## src/rtl/proc_seq_pkg.sv

```systemverilog
// Shared definitions for the Processor program sequencer: opcode values,
// instruction field positions and the sequencer state encoding.
package proc_seq_pkg;

   localparam logic [2:0] OP_MV  = 3'b000;
   localparam logic [2:0] OP_MVI = 3'b001;
   localparam logic [2:0] OP_ADD = 3'b010;
   localparam logic [2:0] OP_SUB = 3'b011;

   localparam int unsigned OPC_HI = 8;
   localparam int unsigned OPC_LO = 6;
   localparam int unsigned RX_HI  = 5;
   localparam int unsigned RX_LO  = 3;
   localparam int unsigned RY_HI  = 2;
   localparam int unsigned RY_LO  = 0;

   typedef enum logic [2:0] {
      S_IDLE,
      S_FETCH,
      S_IMM,
      S_WAIT,
      S_HALT,
      S_ERR
   } state_t;

endpackage

```

## src/rtl/proc_instr_sequencer_if.sv

```systemverilog
// Sequencer-to-Processor instruction handshake: instruction word, Run strobe
// and the Processor's Done response.
interface proc_instr_sequencer_if #(
   parameter int DATA_W = 16
);
   logic [DATA_W-1:0] DIN_out;
   logic              Run;
   logic              Done;

   modport master (output DIN_out, output Run, input Done);
   modport slave  (input DIN_out, input Run, output Done);
endinterface

```

## src/rtl/proc_prog_mem.sv

```systemverilog
// Program store for the sequencer: synchronous write port, asynchronous read
// port. Contents are deliberately not cleared by reset.
module proc_prog_mem #(
   parameter int ADDR_W = 5,
   parameter int DATA_W = 16
) (
   input  logic              clk,
   input  logic              we,
   input  logic [ADDR_W-1:0] waddr,
   input  logic [DATA_W-1:0] wdata,
   input  logic [ADDR_W-1:0] raddr,
   output logic [DATA_W-1:0] rdata
);

   logic [DATA_W-1:0] mem [2**ADDR_W];

   always_ff @(posedge clk) begin
      if (we) begin
         mem[waddr] <= wdata;
      end
   end

   assign rdata = mem[raddr];

endmodule

```

## src/rtl/proc_instr_sequencer.sv

```systemverilog
// Feeds the 16-bit Processor from program memory: issues each instruction with
// Run, inserts the mvi immediate word, and waits for Done (bounded by TIMEOUT).
module proc_instr_sequencer
   import proc_seq_pkg::*;
#(
   parameter int ADDR_W  = 5,
   parameter int DATA_W  = 16,
   parameter int TIMEOUT = 15
) (
   input  logic                   clk,
   input  logic                   Reset,
   input  logic                   Start,
   input  logic                   Prog_we,
   input  logic [ADDR_W-1:0]      Prog_addr,
   input  logic [DATA_W-1:0]      Prog_data,
   input  logic [ADDR_W:0]        Prog_len,
   proc_instr_sequencer_if.master proc,
   output logic                   Busy,
   output logic                   Halted,
   output logic                   Error,
   output logic [ADDR_W-1:0]      PC,
   output logic [7:0]             Instr_cnt
);

   localparam int TW = $clog2(TIMEOUT + 1);
   localparam logic [TW-1:0]   TMAX = TW'(TIMEOUT - 1);
   localparam logic [ADDR_W:0] WONE = (ADDR_W + 1)'(1);

   state_t            state;
   state_t            nxt;
   logic [ADDR_W:0]   wcnt;
   logic [ADDR_W:0]   wcnt_nx;
   logic [ADDR_W:0]   len;
   logic [TW-1:0]     tcnt;
   logic [DATA_W-1:0] rdata;
   logic              run_q;
   logic              last;
   logic              adv;
   logic              cmpl;

   proc_prog_mem #(
      .ADDR_W (ADDR_W),
      .DATA_W (DATA_W)
   ) u_mem (
      .clk   (clk),
      .we    (Prog_we && !Busy),
      .waddr (Prog_addr),
      .wdata (Prog_data),
      .raddr (PC),
      .rdata (rdata)
   );

   // Word count is one bit wider than PC so a full 2**ADDR_W program can end
   // with PC wrapped to zero and still be recognised as complete.
   assign PC   = wcnt[ADDR_W-1:0];
   assign last = (wcnt == len);

   assign proc.Run     = run_q;
   assign proc.DIN_out = (state == S_FETCH || (state == S_IMM && !last)) ? rdata : '0;

   always_comb begin
      nxt  = state;
      adv  = 1'b0;
      cmpl = 1'b0;
      unique case (state)
         S_IDLE, S_HALT, S_ERR: begin
            if (Start) begin
               nxt = (Prog_len != '0) ? S_FETCH : S_HALT;
            end
         end
         S_FETCH: begin
            adv = 1'b1;
            nxt = (rdata[OPC_HI:OPC_LO] == OP_MVI) ? S_IMM : S_WAIT;
         end
         S_IMM: begin
            if (last) begin
               nxt = S_ERR;
            end else begin
               adv = 1'b1;
               if (proc.Done) cmpl = 1'b1;
               else           nxt  = S_WAIT;
            end
         end
         S_WAIT: begin
            if (proc.Done)         cmpl = 1'b1;
            else if (tcnt == TMAX) nxt  = S_ERR;
         end
         default: nxt = S_IDLE;
      endcase
      wcnt_nx = adv ? (wcnt + WONE) : wcnt;
      if (cmpl) begin
         nxt = (wcnt_nx == len) ? S_HALT : S_FETCH;
      end
   end

   // Status outputs are registered from the next state so they line up with it.
   always_ff @(posedge clk) begin
      if (Reset) begin
         state     <= S_IDLE;
         wcnt      <= '0;
         len       <= '0;
         tcnt      <= '0;
         Instr_cnt <= '0;
         run_q     <= 1'b0;
         Busy      <= 1'b0;
         Halted    <= 1'b0;
         Error     <= 1'b0;
      end else begin
         state  <= nxt;
         run_q  <= (nxt == S_FETCH);
         Busy   <= (nxt == S_FETCH) || (nxt == S_IMM) || (nxt == S_WAIT);
         Halted <= (nxt == S_HALT);
         Error  <= (nxt == S_ERR);
         if ((state == S_IDLE || state == S_HALT || state == S_ERR) && Start) begin
            len       <= Prog_len;
            wcnt      <= '0;
            tcnt      <= '0;
            Instr_cnt <= '0;
         end else begin
            wcnt <= wcnt_nx;
            if (cmpl) begin
               tcnt      <= '0;
               Instr_cnt <= (Instr_cnt == 8'hFF) ? Instr_cnt : Instr_cnt + 8'd1;
            end else if (state == S_WAIT) begin
               tcnt <= tcnt + TW'(1);
            end
         end
      end
   end

endmodule

```

## src/flat_wrapper.sv

```systemverilog
// flat-port wrapper written by rule: the top's interface ports become plain ports
module proc_instr_sequencer_flat import proc_seq_pkg::*;
#(
   parameter int ADDR_W  = 5,
   parameter int DATA_W  = 16,
   parameter int TIMEOUT = 15
)
  (clk, Reset, Start, Prog_we, Prog_addr, Prog_data, Prog_len, Busy, Halted, Error, PC, Instr_cnt, proc_DIN_out, proc_Run, proc_Done);
  proc_instr_sequencer_if #(.DATA_W(DATA_W)) proc_i ();
  input  logic clk;
  input  logic Reset;
  input  logic Start;
  input  logic Prog_we;
  input  logic [ADDR_W-1:0] Prog_addr;
  input  logic [DATA_W-1:0] Prog_data;
  input  logic [ADDR_W:0] Prog_len;
  output logic Busy;
  output logic Halted;
  output logic Error;
  output logic [ADDR_W-1:0] PC;
  output logic [7:0] Instr_cnt;
  output wire logic [$bits(proc_i.DIN_out)-1:0] proc_DIN_out;
  output wire logic [$bits(proc_i.Run)-1:0] proc_Run;
  input wire logic [$bits(proc_i.Done)-1:0] proc_Done;
  assign proc_DIN_out = proc_i.DIN_out;
  assign proc_Run = proc_i.Run;
  assign proc_i.Done = proc_Done;
  proc_instr_sequencer #(.ADDR_W(ADDR_W), .DATA_W(DATA_W), .TIMEOUT(TIMEOUT)) u_core (.clk(clk), .Reset(Reset), .Start(Start), .Prog_we(Prog_we), .Prog_addr(Prog_addr), .Prog_data(Prog_data), .Prog_len(Prog_len), .proc(proc_i), .Busy(Busy), .Halted(Halted), .Error(Error), .PC(PC), .Instr_cnt(Instr_cnt));
endmodule
```

## config.mk

```make
export PLATFORM = ihp-sg13g2
export DESIGN_NAME = proc_instr_sequencer_flat
export DESIGN_NICKNAME = d
export VERILOG_FILES = /design/src/rtl/proc_seq_pkg.sv /design/src/rtl/proc_instr_sequencer_if.sv /design/src/rtl/proc_prog_mem.sv /design/src/rtl/proc_instr_sequencer.sv /design/src/flat_wrapper.sv
export SDC_FILE = /design/constraint.sdc
export NUM_CORES = 1
export LEC_CHECK = 0
export BUFFER_PORTS_ARGS = -buffer_cell sg13g2_buf_1
export CAP_MARGIN = 40
export CORE_MARGIN = 24
export CORE_UTILIZATION = 56
export CTS_CLUSTER_DIAMETER = 150
export DETAILED_ROUTE_END_ITERATION = 10
export HOLD_SLACK_MARGIN = 0.08
export PLACE_DENSITY_LB_ADDON = 0.08
export SYNTH_ARGS = -nofsm -noshare
export SYNTH_HDL_FRONTEND = slang
export SYNTH_HIERARCHICAL = 1
export SYNTH_SLANG_ARGS = --single-unit
```

## constraint.sdc

```tcl
create_clock -name clk -period 1.6 [get_ports clk]
set_input_delay 0.32 -clock clk [delete_from_list [all_inputs] [get_ports clk]]
set_output_delay 0.32 -clock clk [all_outputs]
set_load 0.01 [all_outputs]
```

======== Word-level counts from Yosys, hierarchy flattened ========
Memory sizes are Yosys's and may differ from the RTL's. A register that Yosys moved wholly into a read port is not among the register bits.
Index checks and enable logic that the tools add are counted.
storage, ports and cells
  register bits ........................... 31
  RAM bits ................................ 512
  input bits .............................. 32
  output and inout port bits .............. 33
  word-level logic and storage cells ...... 65
  memories ................................ 1
memories
  memory            depth  bits a word  read ports  clocked after Yosys merged registers in  write ports  RTL line             text
  u_core.u_mem.mem  32     16           1           1                                        1            proc_prog_mem.sv:15  logic [DATA_W-1:0] mem [2**ADDR_W];
cells by class
  add/subtract/negate cells ............... 3
  eq/ne operators ......................... 15
  multiplexer cells ....................... 20
  bitwise gates (word level) .............. 1
  reduce and logical (&&, ||, !) cells .... 16
operators with widths
  cell                                                             count
  3-bit two-way mux                                                8
  16-bit two-way mux                                               1
  3-bit by 2-bit == test with 1-bit output, second input constant  4
  3-bit == test, second input constant                             4
  6-bit == test                                                    2
  3-bit one-hot mux with 4 select lines                            1
  3-bit by 1-bit == test with 1-bit output, second input constant  3
  8-bit by 1-bit adder with 8-bit output, second input constant    1
  8-bit == test, second input constant                             1
  6-bit by 1-bit adder with 6-bit output, second input constant    1
  1-bit two-way mux                                                6
  6-bit two-way mux                                                1
  6-bit nonzero test                                               1
  3-bit OR reduction                                               2
  1-bit logical OR                                                 5
  5-bit two-way mux                                                1
  4-bit by 1-bit adder with 4-bit output, second input constant    1
  4-bit == test, second input constant                             1
  1-bit one-hot mux with 2 select lines                            2
  1-bit logical AND                                                3
  3-bit logical NOT                                                1
  1-bit logical NOT                                                2
  2-bit AND reduction                                              1
  2-bit OR reduction                                               1
  1-bit NOT                                                        1

======== Longest topological paths before layout ========
Gate-level depths: netlist of the first run.
  depth after elaboration ................. 10
  mapped depth ............................ 15
  gate-level depth less buffers ........... 11

======== Hierarchy ========
Netlist of the first run, hierarchy kept.
by module, submodules not included
  module                instances  cells an instance  area an instance (um^2)  sequential area each (um^2)
  proc_prog_mem         1          1,590              44,910.0                 25,082.3
  proc_instr_sequencer  1          233                3,438.3                  1,518.7

======== Worst setup path after synthesis of the first run ========
OpenSTA, ideal clock, no wires.
  kind .................................... reg-to-reg
  start point ............................. register u_core.wcnt[2]
  end point ............................... register u_core.run_q, in the netlist u_core/proc.Run
  library setup time ...................... 139 ps
  arrival time ............................ 1,479 ps
  path slack .............................. -18 ps
  stages on the path, launching flop included .. 15
  buffers on the path ..................... 3
  cell sequence ........................... dfrbpq_1 -> buf_8 -> buf_16 -> buf_16 -> mux4_1 -> nand2b_1 -> o21ai_1 -> nor4_1 -> nand2b_1 -> o21ai_1 -> a21oi_1 -> a21oi_1 -> inv_1 -> nand2_1 -> nor4_1
on the way
  longest elaborated chain between the ends .. 8
  elaborated cells on any way between the ends .. 13
  those cells by class .................... 1 x add/sub; 3 x eq/ne; 9 x mux
RTL lines
  what                                        RTL line                     text
  start, declared                             proc_instr_sequencer.sv:31   logic [ADDR_W:0] wcnt;
  start signal, assigned                      proc_instr_sequencer.sv:120  wcnt <= wcnt_nx;
  6-bit == test                               proc_instr_sequencer.sv:56   assign last = (wcnt == len);
  1-bit two-way mux                           proc_instr_sequencer.sv:76   if (last) begin
  1-bit one-hot mux with 2 select lines       proc_instr_sequencer.sv:65   unique case (state)
  6-bit two-way mux                           proc_instr_sequencer.sv:90   wcnt_nx = adv ? (wcnt + WONE) : wcnt;
  6-bit == test                               proc_instr_sequencer.sv:92   nxt = (wcnt_nx == len) ? S_HALT : S_FETCH;
  3-bit two-way mux                           proc_instr_sequencer.sv:92
  3-bit two-way mux *                         proc_instr_sequencer.sv:91   if (cmpl) begin
  3-bit by 1-bit == test with 1-bit output *  proc_instr_sequencer.sv:110  run_q <= (nxt == S_FETCH);
  end signal, assigned                        proc_instr_sequencer.sv:110
  end, declared                               proc_instr_sequencer.sv:36   logic run_q;
Mark *: on every way between the ends. The rest lies on a longest branch, timed or not.
A chain may end at the register's enable or synchronous reset.

======== Worst setup path after layout of the first run ========
  start point ............................. register u_core.wcnt[0]
  end point ............................... output proc_DIN_out[3]
on the way
  longest elaborated chain between the ends .. 5
RTL lines
  what                RTL line                    text
  6-bit == test       proc_instr_sequencer.sv:56
  1-bit logical NOT   proc_instr_sequencer.sv:59  assign proc.DIN_out = (state == S_FETCH || (state == S_IMM && !last)) ? rdata : '0;
  1-bit logical AND   proc_instr_sequencer.sv:59
  1-bit logical OR    proc_instr_sequencer.sv:59
  16-bit two-way mux  proc_instr_sequencer.sv:59
  end, declared       flat_wrapper.sv:22          output wire logic [$bits(proc_i.DIN_out)-1:0] proc_DIN_out;
No other way between the ends.

==> summary.md, run 1 <==
| Metric | Value |
|---|---|
| Status | finished with violations |
| Failing checks | max-fanout violations, negative setup slack |
| Die ar. | 0.117 mm^2 |
| Grt total ovfl | 0 |
| WL final | 86900 um |
| PD cells | 710 mW/mm^2 |
| Routability congestion estimate | 0.477 |
| CTS Buffer Depth | 3 |
| Worst skew pair latency | 0.33 ns |
| Gate power share | 13.8% |
| Sequential group share of total power | 55.4% |
| Area fraction in compound gates after synthesis | 1.70% |
| Combinational family with the most area after synthesis | multiplexers |
| Via count | 15800 |
| Reg-to-reg critical path startpoint | u_core/wcnt[0]$_SDFF_PP0_ |
| Sw power | 7320 uW |
| Area leader, netlist | dfrbpq_1 |
| Post-synthesis sequential area ratio | 55.0% |
| Post-route ant nets | 0 |
| GRT Total Usage | 9.72% |
| H-tree depth | 4 |
| Share of layout cells above drive strength 1 | 13.5% |
| Slew at the pin with the worst max-slew slack | 0.305 ns |
| Routed len/inst | 32.0 um |
| IO buf count | 64 |
| Metal3 Usage GRT | 16.6% |
| Worst reg2reg setup slack | -0.25 ns |
| Metal4 Usage GRT | 0.109% |
| Max stage delay on crit path | 0.19 ns |
| Largest net degree at the start of global routing | 17 |
| Number of CTS-inserted buffers | 85 |
| DRT Pass-1 Iters | 6 |
| Final Core Density | 69.5% |
| Crit path required time | 1.28 ns |
| Clock transition at the registers of the reported paths | 0.03 ns |
| Layout area overhead | 22.9% |
| R2R Path End | u_core/Halted$_SDFF_PP0_ |
| Final Cell Area | 0.0594 mm^2 |
| Metal2 GRT Util | 22.7% |
| Top cell type's share of synthesized area | 55.0% |
| F_max | 0.495 GHz |
| PnR worst setup slack | -0.421 ns |
| Number of DRC markers in iteration 0 | 539 |
| Leak Pwr | 2.13 uW |
| CTS Sinks | 543 |
| Max-Cap Viols | 0 |
| Initial antenna violation count | 2 |
| WS Path Type | register to primary output |
| Simple-gate share of the synthesized area | 5.39% |
| Synth top area cells | dfrbpq_1 55%, mux2_1 21%, mux4_1 9.2% |
| Multi-input logic area | 0.0184 mm^2 |
| Number of global-route vias before repair | 17600 |
| Critical-path cell list | buf_8 -> buf_16 -> buf_8 -> xor2_1 -> buf_2 -> nor4_2 -> a21oi_2 -> buf_2 -> buf_8 -> buf_16 -> and2_1 -> buf_2 |
| Worst Setup End Kind | primary output |
| Max-fanout violation count | 1 |
| Net Sw Frac | 17.3% |
| Slowest CP cell | dfrbpq_2 |
| Endpoints failing setup | 23 |
| # rows | 77 |
| Hold endpoint | u_core/len[0]$_SDFFE_PP0P_ |
| Hold Path Cell Cnt | 3 |
| Synthesized area | 0.0483 mm^2 |
| Power, Total | 42200 uW |
| Worst rel slew slack | 87.8% |
| Hold_sp | Prog_len[0] |
| Clock share of power | 30.8% |
| GR peak layer | Metal2 |
| Reg area | 0.0266 mm^2 |
| Worst hold-check path type | input port to register |
| DRC | 0 |
| First-pass GRT wire length | 132000 um |
| Area after DPL | 0.0539 mm^2 |
| Syn avg cell area | 26.5 um^2 |
| Worst setup SP type | register |
| Filler cells | 3531 |
| Tap cells | 0 |
| Placement-stage worst setup slack | -0.403 ns |
| Synth Instances | 1823 |
| CP Max Fanout | 7 |
| Root Buffer | buf_16 |
| RSZ-0062 raised after global routing | true |
| Post-DP HPWL | 65900 um |
| Die Span Y | 342 um |
| Int Pwr | 34900 uW |
| Main synth FF type | dfrbpq_1 |
| Fin. Hold Viols | 0 |
| Synth warnings | 5 |
| Max-slew violation count | 0 |
| VDD IR max | 21100 uV |
| Initial Utilization | 56.5% |
| Path depth of the worst reg2reg path | 17 |
| Final min period | 2.02 ns |
| #FFs+latches synth | 543 |
| Setup Skew | 0.0113 ns |
| Xor/xnor cell area share of the yosys netlist | 0.660% |
| IO Pins | 65 |
| Worst endpoint data arrival time | 1.70 ns |
| Die Width | 342 um |
| Multiplexer share of the synthesized area | 29.8% |
| TritonCTS clock tree | done |
| Via-to-Cell Ratio | 5.80 |
| Diodes inserted | 0 |
| Period utilisation layout | 126% |
| Fin nets | 2741 |
| CORE AREA | 0.0855 mm^2 |
| Yosys cell types | 40 |
## worst max-delay path by stage
stage                                   start                    endpoint  slack (ns)  cells after the start
global placement    u_core/wcnt[1]$_SDFF_PP0_   u_core/wcnt[1]$_SDFF_PP0_       -0.37                     10
floorplan           u_core/wcnt[0]$_SDFF_PP0_  u_core/proc.Run$_SDFF_PP0_       0.005                     14
global route        u_core/wcnt[0]$_SDFF_PP0_             proc_DIN_out[3]       -0.59                     12
CTS                 u_core/wcnt[0]$_SDFF_PP0_             proc_DIN_out[0]       -0.49                     10
detailed placement  u_core/wcnt[1]$_SDFF_PP0_   u_core/wcnt[1]$_SDFF_PP0_       -0.40                     10
finish              u_core/wcnt[0]$_SDFF_PP0_             proc_DIN_out[3]       -0.42                     12
## synthesized netlist by cell type (all sizes together) (15+ instances only)
master  number
nand3       15
or2         38
nor3        17
mux2       548
nand2b      38
nor2        64
a21oi       18
nor2b       15
o21ai       57
nand2       37
nor4        19
inv         17
buf        201
and2        18
mux4       117
dfrbpq     543
## placed cells by master, fill, tap and decap left out, types with 57 or more instances in the layout
cell	synthesis	routed
buf_1	75	246
buf_16	14	116
buf_2	11	70
buf_8	82	99
dfrbpq_1	543	540
mux2_1	548	546
mux4_1	117	117
nor2_1	63	60
o21ai_1	57	57
tiehi	2	543
## cell type report
class	instances	share of cell area, %
tie	543	6.63
clock buffer	97	7.40
inverter	17	0.171
sequential	543	44.8
timing repair buffer	459	10.1
clock inverter	1	0.00916
multi-input combinational	1060	31.0
## metal layers
| layer | vias to the layer above | wire, um |
|---|---|---|
| Metal5 | - | 46 |
| Metal4 | 6 | 1190 |
| Metal3 | 169 | 40600 |
| Metal2 | 7258 | 45100 |
| Metal1 | 8337 | - |
## logic make-up after synthesis
group / Yosys count
other cells: 2
simple gates: 288
buf+inv: 218
mux: 665
compound gates: 85
xor+xnor: 22
flops: 543
## registers in the layout, summed over array words and instances, names as in the netlist
signal	count
u_core/u_mem/mem	512
u_core/Halted	1
u_core/tcnt	4
u_core/wcnt	6
u_core/state	3
u_core/Instr_cnt	8
u_core/Busy	1
u_core/len	6
u_core/proc.Run	1
u_core/Error	1
## what timing repair did
item	CTS	global route
setup buffers	25	11
gates resized for setup	85	43
pin swaps	28	27
hold endpoints to repair	0	0
hold buffers	0	0
endpoints found under the setup margin	39	61
## through the flow
step           TNS, ns  instances  hold slack [ns]
2_1_floorplan        0       2364            0.293
3_3_place_gp     -6.02       2598            0.295
6_report         -7.42       2720            0.177
3_5_place_dp     -7.31       2598            0.309
4_1_cts          -9.04       2718            0.123
5_1_grt         -11.33       2720            0.132
## power by group through the flow
| stage | Combinational [uW] | Clock [uW] | Sequential, uW |
|---|---|---|---|
| after global placement | 5300 | 0 | 23400 |
| after global routing | 6300 | 13600 | 23600 |
| after floorplan | 4230 | 0 | 23100 |
| after detailed placement | 5370 | 0 | 23500 |
| after CTS | 5740 | 13100 | 23400 |
| final | 5840 | 13000 | 23400 |
## critical path, delay by kind of cell (launching register included)
kind	cells	cell delay [ns]
AO/OA/AOI/OAI	1	0.11
AND/OR/NAND/NOR	2	0.26
flip-flops	1	0.19
XOR/XNOR	1	0.11
buffers and inverters	8	0.70
No activity file was read; power rests on OpenSTA's default activity.
==> inputs of run 2 (changes only) <==
CORE_UTILIZATION = 58   (was 56)
clock period = 1.95 ns   (was 1.6 ns; I/O delays follow)
==> run 2 against run 1 <==
Effect of this change: count of clock-buffer cells in the layout unchanged; die area down 3.0%; critical endpoint is now proc_DIN_out[15]; sequential cell count unchanged; clock skew fell by 0.0043 ns; wire length increased by 0.51%; hold slack improved by 0.071 ns; register-to-register slack better by 0.25 ns; non-clock buffer count decreased by 48; global-route usage up 0.37 points; the run still ends with max-fanout violations, negative setup slack unresolved; final cell count shrank 1.8%.
==> summary.md, run 2 (synthesis gave the netlist of run 1 again) <==
| Metric | Value |
|---|---|
| Status | finished with violations |
| Failing checks | max-fanout violations, negative setup slack |
| First-pass GRT wire length | 132000 um (+0.19%) |
| Final Cell Area | 0.0587 mm^2 (-1.3%) |
| Number of DRC markers in iteration 0 | 752 (+40%) |
| Via-to-Cell Ratio | 5.89 (+1.6%) |
| Post-DP HPWL | 65600 um (-0.36%) |
| Clock transition at the registers of the reported paths | 0.02 ns (about the same) |
| Worst reg2reg setup slack | 0 ns (+0.25 ns) |
| Number of global-route vias before repair | 17500 (-0.68%) |
| IO Pins | 65 (unchanged) |
| Die ar. | 0.113 mm^2 (-3.0%) |
| Layout area overhead | 21.4% |
| Fin nets | 2693 (-1.8%) |
| RSZ-0062 raised after global routing | true |
| Clock share of power | 30.8% (about the same) |
| Post-route ant nets | 0 (unchanged) |
| DRC | 0 (unchanged) |
| Routability congestion estimate | 0.467 (-2.1%) |
| DRT Pass-1 Iters | 4 (-2) |
| H-tree depth | 4 (unchanged) |
| Top Registers | u_core/u_mem/mem x512, u_core/Instr_cnt x8 |
| Max-Cap Viols | 0 (unchanged) |
| Root Buffer | buf_16 |
| CTS Buffer Depth | 3 (unchanged) |
| Setup tns final | -1.95 ns (+5.48 ns) |
| IO buf count | 64 (unchanged) |
| Worst rel slew slack | 83.3% (-4.5 points) |
| F_max | 0.469 GHz |
| Hold_sp | Prog_len[2] |
| Endpoints failing setup | 16 (-30%) |
| Initial Utilization | 59.1% (+2.6 points) |
| Max-slew violation count | 0 (unchanged) |
| Worst skew pair latency | 0.32 ns (about the same) |
| Die Width | 337 um (-1.5%) |
| TritonCTS clock tree | done |
| Filler cells | 3271 (-7.4%) |
| Slew at the pin with the worst max-slew slack | 0.418 ns (+0.114 ns) |
| GRT Total Usage | 10.1% (+0.37 points) |
| Hold endpoint | u_core/len[2]$_SDFFE_PP0P_ |
| Routed len/inst | 32.7 um (+2.3%) |
| # rows | 75 (-2.6%) |
| Commonest non-fill, non-tap cell in the layout | mux2_1 |
| Sequential group share of total power | 55.3% (about the same) |
| Leak Pwr | 1.93 uW (-9.4%) |
| Final min period | 2.13 ns |
| Gate power share | 13.9% (about the same) |
| Net Sw Frac | 17.4% (+0.080 points) |
| Largest net degree at the start of global routing | 17 (unchanged) |
| Initial antenna violation count | 1 (-1) |
| Area after DPL | 0.0523 mm^2 (-3.0%) |
| Sw power | 6040 uW (-17%) |
| VDD IR max | 6940 uV (-67%) |
| CORE AREA | 0.0818 mm^2 (-4.3%) |
| R2R Path End | u_core/Busy$_SDFF_PP0_ |
| Reg-to-reg critical path startpoint | u_core/wcnt[0]$_SDFF_PP0_ |
| Hold Path Cell Cnt | 3 (unchanged) |
| WS Path Type | register to primary output |
| Fin. Hold Viols | 0 (unchanged) |
| Worst endpoint data arrival time | 1.74 ns (+0.04 ns) |
| Share of layout cells above drive strength 1 | 12.4% (-1.1 points) |
| Worst setup SP type | register |
| Top reg by flops | u_core/u_mem/mem |
| Worst Setup End Kind | primary output |
| Die Span Y | 337 um (-1.5%) |
| PD cells | 591 mW/mm^2 (-17%) |
| PnR worst setup slack | -0.182 ns (+0.240 ns) |
| Max-fanout violation count | 1 (unchanged) |
| CTS Sinks | 543 (unchanged) |
| Reg area | 0.0266 mm^2 (about the same) |
| Path depth of the worst reg2reg path | 17 (unchanged) |
| Hold_buf cts | 0 (unchanged) |
| Setup Skew | 0.00702 ns (-0.00426 ns) |
| Max reg flops | 512 (unchanged) |
| Via count | 15700 (-0.16%) |
| Tap cells | 0 (unchanged) |
| Most frequent cells in the layout | 546 x mux2_1, 543 x tiehi, 538 x dfrbpq_1, 229 x buf_1, 123 x buf_16 |
| Worst hold-check path type | input port to register |
| Crit path required time | 1.56 ns (+0.28 ns) |
| CP Max Fanout | 5 (-2) |
| Number of CTS-inserted buffers | 85 (unchanged) |
| Int Pwr | 28700 uW (-18%) |
| Grt total ovfl | 0 (unchanged) |
| WL final | 87400 um (+0.51%) |
| Final Core Density | 71.8% (+2.2 points) |
| Period utilisation layout | 109% |
| Diodes inserted | 0 (unchanged) |
| Multi-input logic area | 0.0184 mm^2 (-0.27%) |
| Fin Hold WS | 0.248 ns (+0.0708 ns) |
-- run 2: final cells by class --
class                           instances  share of cell area (%)
Sequential cell                       543                    45.3
Multi-Input combinational cell       1060                    31.3
Timing Repair Buffer                  411                    8.99
Clock buffer                           97                    7.50
Tie cell                              543                    6.72
Inverter                               17                   0.164
Clock inverter                          1                 0.00928
-- run 2: worst max path at each step --
stage                               from                    endpoint  slack, ns
3_3_place_gp   u_core/wcnt[0]$_SDFF_PP0_             proc_DIN_out[4]      -0.12
5_1_grt        u_core/wcnt[0]$_SDFF_PP0_            proc_DIN_out[15]      -0.37
2_1_floorplan  u_core/wcnt[2]$_SDFF_PP0_  u_core/proc.Run$_SDFF_PP0_       0.33
3_5_place_dp   u_core/wcnt[0]$_SDFF_PP0_             proc_DIN_out[4]      -0.12
6_report       u_core/wcnt[0]$_SDFF_PP0_            proc_DIN_out[15]      -0.18
4_1_cts        u_core/wcnt[0]$_SDFF_PP0_            proc_DIN_out[15]      -0.29
-- run 2: per-stage QoR --
step / worst slack (ns) / total power, uW / instances
detailed placement: -0.120 / 23500 / 2506
finish: -0.182 / 34700 / 2672
CTS: -0.293 / 34600 / 2647
global placement: -0.116 / 23400 / 2506
floorplan: 0.332 / 22400 / 2364
global route: -0.369 / 35700 / 2672
-- run 2: per-layer routing --
metal   GRT usage, %  vias up  routed length, um
Metal1             -     8243                  -
Metal2          23.3     7317              44700
Metal3          17.5      183              41400
Metal4        0.0788        2               1080
Metal5        0.0484        -                112
-- run 2: worst max-delay path, cell delays in order (launching register included) --
cell and delay, ns:
dfrbpq_2 0.23, buf_8 0.11, mux4_1 0.22, mux2_2 0.18, a221oi_1 0.30, nand4_1 0.18, and2_1 0.12, buf_2 0.08
-- run 2: repair_timing --
action | 4_1_cts | 5_1_grt
resized for setup | 121 | 51
setup buffers | 43 | 32
setup endpoints to repair | 21 | 28
pin swaps | 31 | 42
-- run 2: power by group through the flow --
stage / Combinational (uW) / Sequential (uW) / Clock [uW]
floorplan: 3470 / 18900 / 0
global placement: 4130 / 19200 / 0
detailed placement: 4180 / 19300 / 0
CTS: 4640 / 19200 / 10700
global route: 5170 / 19400 / 11100
finish: 4820 / 19200 / 10700
==> inputs of run 3 (changes only) <==
clock period = 2.6 ns   (was 1.95 ns; I/O delays follow)
==> run 3 against run 2 <==
Effect of this change: the run ends with max-fanout violations unresolved; non-clock buffer count decreased by 92; combinational power fell by 35%; critical path depth increased by 1; count of clock-buffer cells in the layout did not move; sequential power fell by 25%; cell area is 4.7% lower; die area unchanged; final cell count is 3.4% lower; critical path type unchanged; critical endpoint unchanged; highest routed layer unchanged.
==> summary.md, run 3 (synthesis gave the netlist of run 1 again) <==
| Metric | Value |
|---|---|
| Share of layout cells above drive strength 1 | 7.83% (-4.6 points) |
| Failing checks | max-fanout violations |
| Reg area | 0.0266 mm^2 (about the same) |
| DRT Pass-1 Iters | 4 (unchanged) |
| Crit path required time | 2.08 ns (+0.52 ns) |
| R2R Path End | u_core/Busy$_SDFF_PP0_ |
| Routability congestion estimate | 0.466 (-0.13%) |
| H-tree depth | 4 (unchanged) |
| Post-DP HPWL | 65300 um (-0.54%) |
| Metal3 WL | 40300 um (-2.7%) |
| VDD IR max | 10100 uV (+45%) |
| Metal4 WL post-DR | 940 um (-13%) |
| Fin. Hold Viols | 0 (unchanged) |
| Grt total ovfl | 0 (unchanged) |
| Die Span Y | 337 um (unchanged) |
| F_max | 0.413 GHz |
| Top reg by flops | u_core/u_mem/mem |
| Leak Pwr | 2.02 uW (+4.7%) |
| Final min period | 2.42 ns |
| Worst rel slew slack | 84.7% (+1.3 points) |
| # rows | 75 (unchanged) |
| Initial antenna violation count | 1 (unchanged) |
| DRC | 0 (unchanged) |
| Slew at the pin with the worst max-slew slack | 0.385 ns (-0.0336 ns) |
| WS Path Type | register to primary output |
| Placed cell count | 2478 (-1.1%) |
| Commonest non-fill, non-tap cell in the layout | mux2_1 |
| Worst setup SP type | register |
| Die Width | 337 um (unchanged) |
| Hold Path Cell Cnt | 2 (-1) |
| Tap cells | 0 (unchanged) |
| Max-slew violation count | 0 (unchanged) |
| Max-Cap Viols | 0 (unchanged) |
| Setup Skew | 0.00719 ns (+0.000171 ns) |
| Via-to-Cell Ratio | 5.95 (+0.93%) |
| Path depth of the worst reg2reg path | 13 (-4) |
| CTS Sinks | 543 (unchanged) |
| Worst hold-check path type | register to register |
| Endpoints failing setup | 0 (-16) |
| Period utilisation layout | 93.1% |
| Worst Setup End Kind | primary output |
| CORE AREA | 0.0818 mm^2 (unchanged) |
| IO Pins | 65 (unchanged) |
| Max-fanout violation count | 1 (unchanged) |
| Number of global-route vias before repair | 17200 (-1.5%) |
| Worst reg2reg setup slack | 0.52 ns (+0.52 ns) |
| Clock transition at the registers of the reported paths | 0.02 ns (about the same) |
| TritonCTS clock tree | done |
| Filler cells | 3469 (+6.1%) |
| First-pass GRT wire length | 130000 um (-2.0%) |
| RSZ-0062 raised after global routing | false |
| Worst skew pair latency | 0.32 ns (about the same) |
| Fin nets | 2601 (-3.4%) |
| Fin cells | 2580 (-3.4%) |
| PD cells | 456 mW/mm^2 (-23%) |
| Post-route ant nets | 0 (unchanged) |
| Hold endpoint | u_core/Instr_cnt[7]$_SDFFE_PP0P_ |
| Top Registers | u_core/u_mem/mem x512, u_core/Instr_cnt x8 |
| Worst endpoint data arrival time | 1.90 ns (+0.16 ns) |
| Diodes inserted | 0 (unchanged) |
| Routed len/inst | 32.9 um (+0.58%) |
| Max reg flops | 512 (unchanged) |
| Layout area overhead | 15.7% |
| WL Metal2 | 43500 um (-2.7%) |
| Initial Utilization | 59.1% (unchanged) |
| Setup tns final | 0 ns (+1.95 ns) |
| Number of CTS-inserted buffers | 85 (unchanged) |
| Via count | 15300 (-2.5%) |
| Most frequent cells in the layout | 548 x mux2_1, 543 x tiehi, 541 x dfrbpq_1, 238 x buf_1, 117 x mux4_1 |
| Multi-input logic area | 0.0182 mm^2 (-0.75%) |
| Die ar. | 0.113 mm^2 (unchanged) |
| GRT Total Usage | 9.87% (-0.23 points) |
| Status | finished with violations |
| Hold_buf cts | 0 (unchanged) |
| Reg-to-reg critical path startpoint | u_core/wcnt[0]$_SDFF_PP0_ |
| WL final | 84800 um (-2.9%) |
| Root Buffer | buf_16 |
| Hold_sp | u_core/Instr_cnt[7]$_SDFFE_PP0P_ |
| CTS Buffer Depth | 3 (unchanged) |
| Largest net degree at the start of global routing | 17 (unchanged) |
| CP Max Fanout | 8 (+3) |
| IO buf count | 64 (unchanged) |
| Number of DRC markers in iteration 0 | 656 (-13%) |
[run 3: cell types whose count changed in the layout (fill, tap and decap cells not counted), sizes merged]
cell and delta:
buf -92
[run 3: how the worst max path moves through the flow]
stage	from	to	slack, ns	cells after the start
2_1_floorplan	u_core/wcnt[2]$_SDFF_PP0_	proc_DIN_out[15]	0.98	7
3_3_place_gp	u_core/wcnt[0]$_SDFF_PP0_	proc_DIN_out[13]	0.33	8
3_5_place_dp	u_core/wcnt[2]$_SDFF_PP0_	proc_DIN_out[7]	0.34	8
4_1_cts	u_core/wcnt[0]$_SDFF_PP0_	proc_DIN_out[13]	0.003	9
5_1_grt	u_core/wcnt[0]$_SDFF_PP0_	proc_DIN_out[5]	0.004	9
6_report	u_core/wcnt[0]$_SDFF_PP0_	proc_DIN_out[15]	0.18	8
[run 3: metal layers]
layer   part of all wire, %  vias up  global-route usage, %
Metal1                    -     8053                      -
Metal2                   51     7145                   23.1
Metal3                   48      145                   16.9
Metal4                  1.1        2                 0.0113
Metal5                0.040        -                      0
[run 3: final cells by class]
class                   instances  area share [%]
clock buffers                  97            7.87
clock inverters                 1         0.00973
inverters                      17           0.169
multi-input cells            1060            32.6
flip-flops and latches        543            47.6
tie cells                     543            7.05
repair buffers                319            4.75
[run 3: stage by stage]
stage | setup WS, ns | area (um^2) | utilization, % | power [uW] | hold WS, ns
2_1_floorplan | 0.976 | 52300 | - | 16800 | 0.293
3_3_place_gp | 0.333 | 51400 | 62.8 | 17500 | 0.296
3_5_place_dp | 0.344 | 51400 | 62.8 | 17600 | 0.303
4_1_cts | 0.00260 | 55800 | 68.2 | 25600 | 0.310
5_1_grt | 0.00397 | 55900 | 68.4 | 26300 | 0.322
6_report | 0.180 | 55900 | 68.4 | 25500 | 0.310
[run 3: where the power goes]
part	internal, uW	switching [uW]
logic	1920	1210
clock network	5410	2570
registers	13800	649
total	21100	4440
[run 3: critical path, cell delays in order (launching register included)]
cell and delay (ns):
dfrbpq_1 0.28, buf_8 0.16, buf_4 0.16, mux4_1 0.27, mux2_1 0.15, a221oi_1 0.18
nand4_1 0.14, and2_1 0.14, buf_1 0.11
[run 3: what timing repair did]
item	in CTS	in global routing
setup buffers	0	4
endpoints found under the hold margin	0	0
gates resized for setup	7	18
endpoints found under the setup margin	4	14
pin swaps	0	2
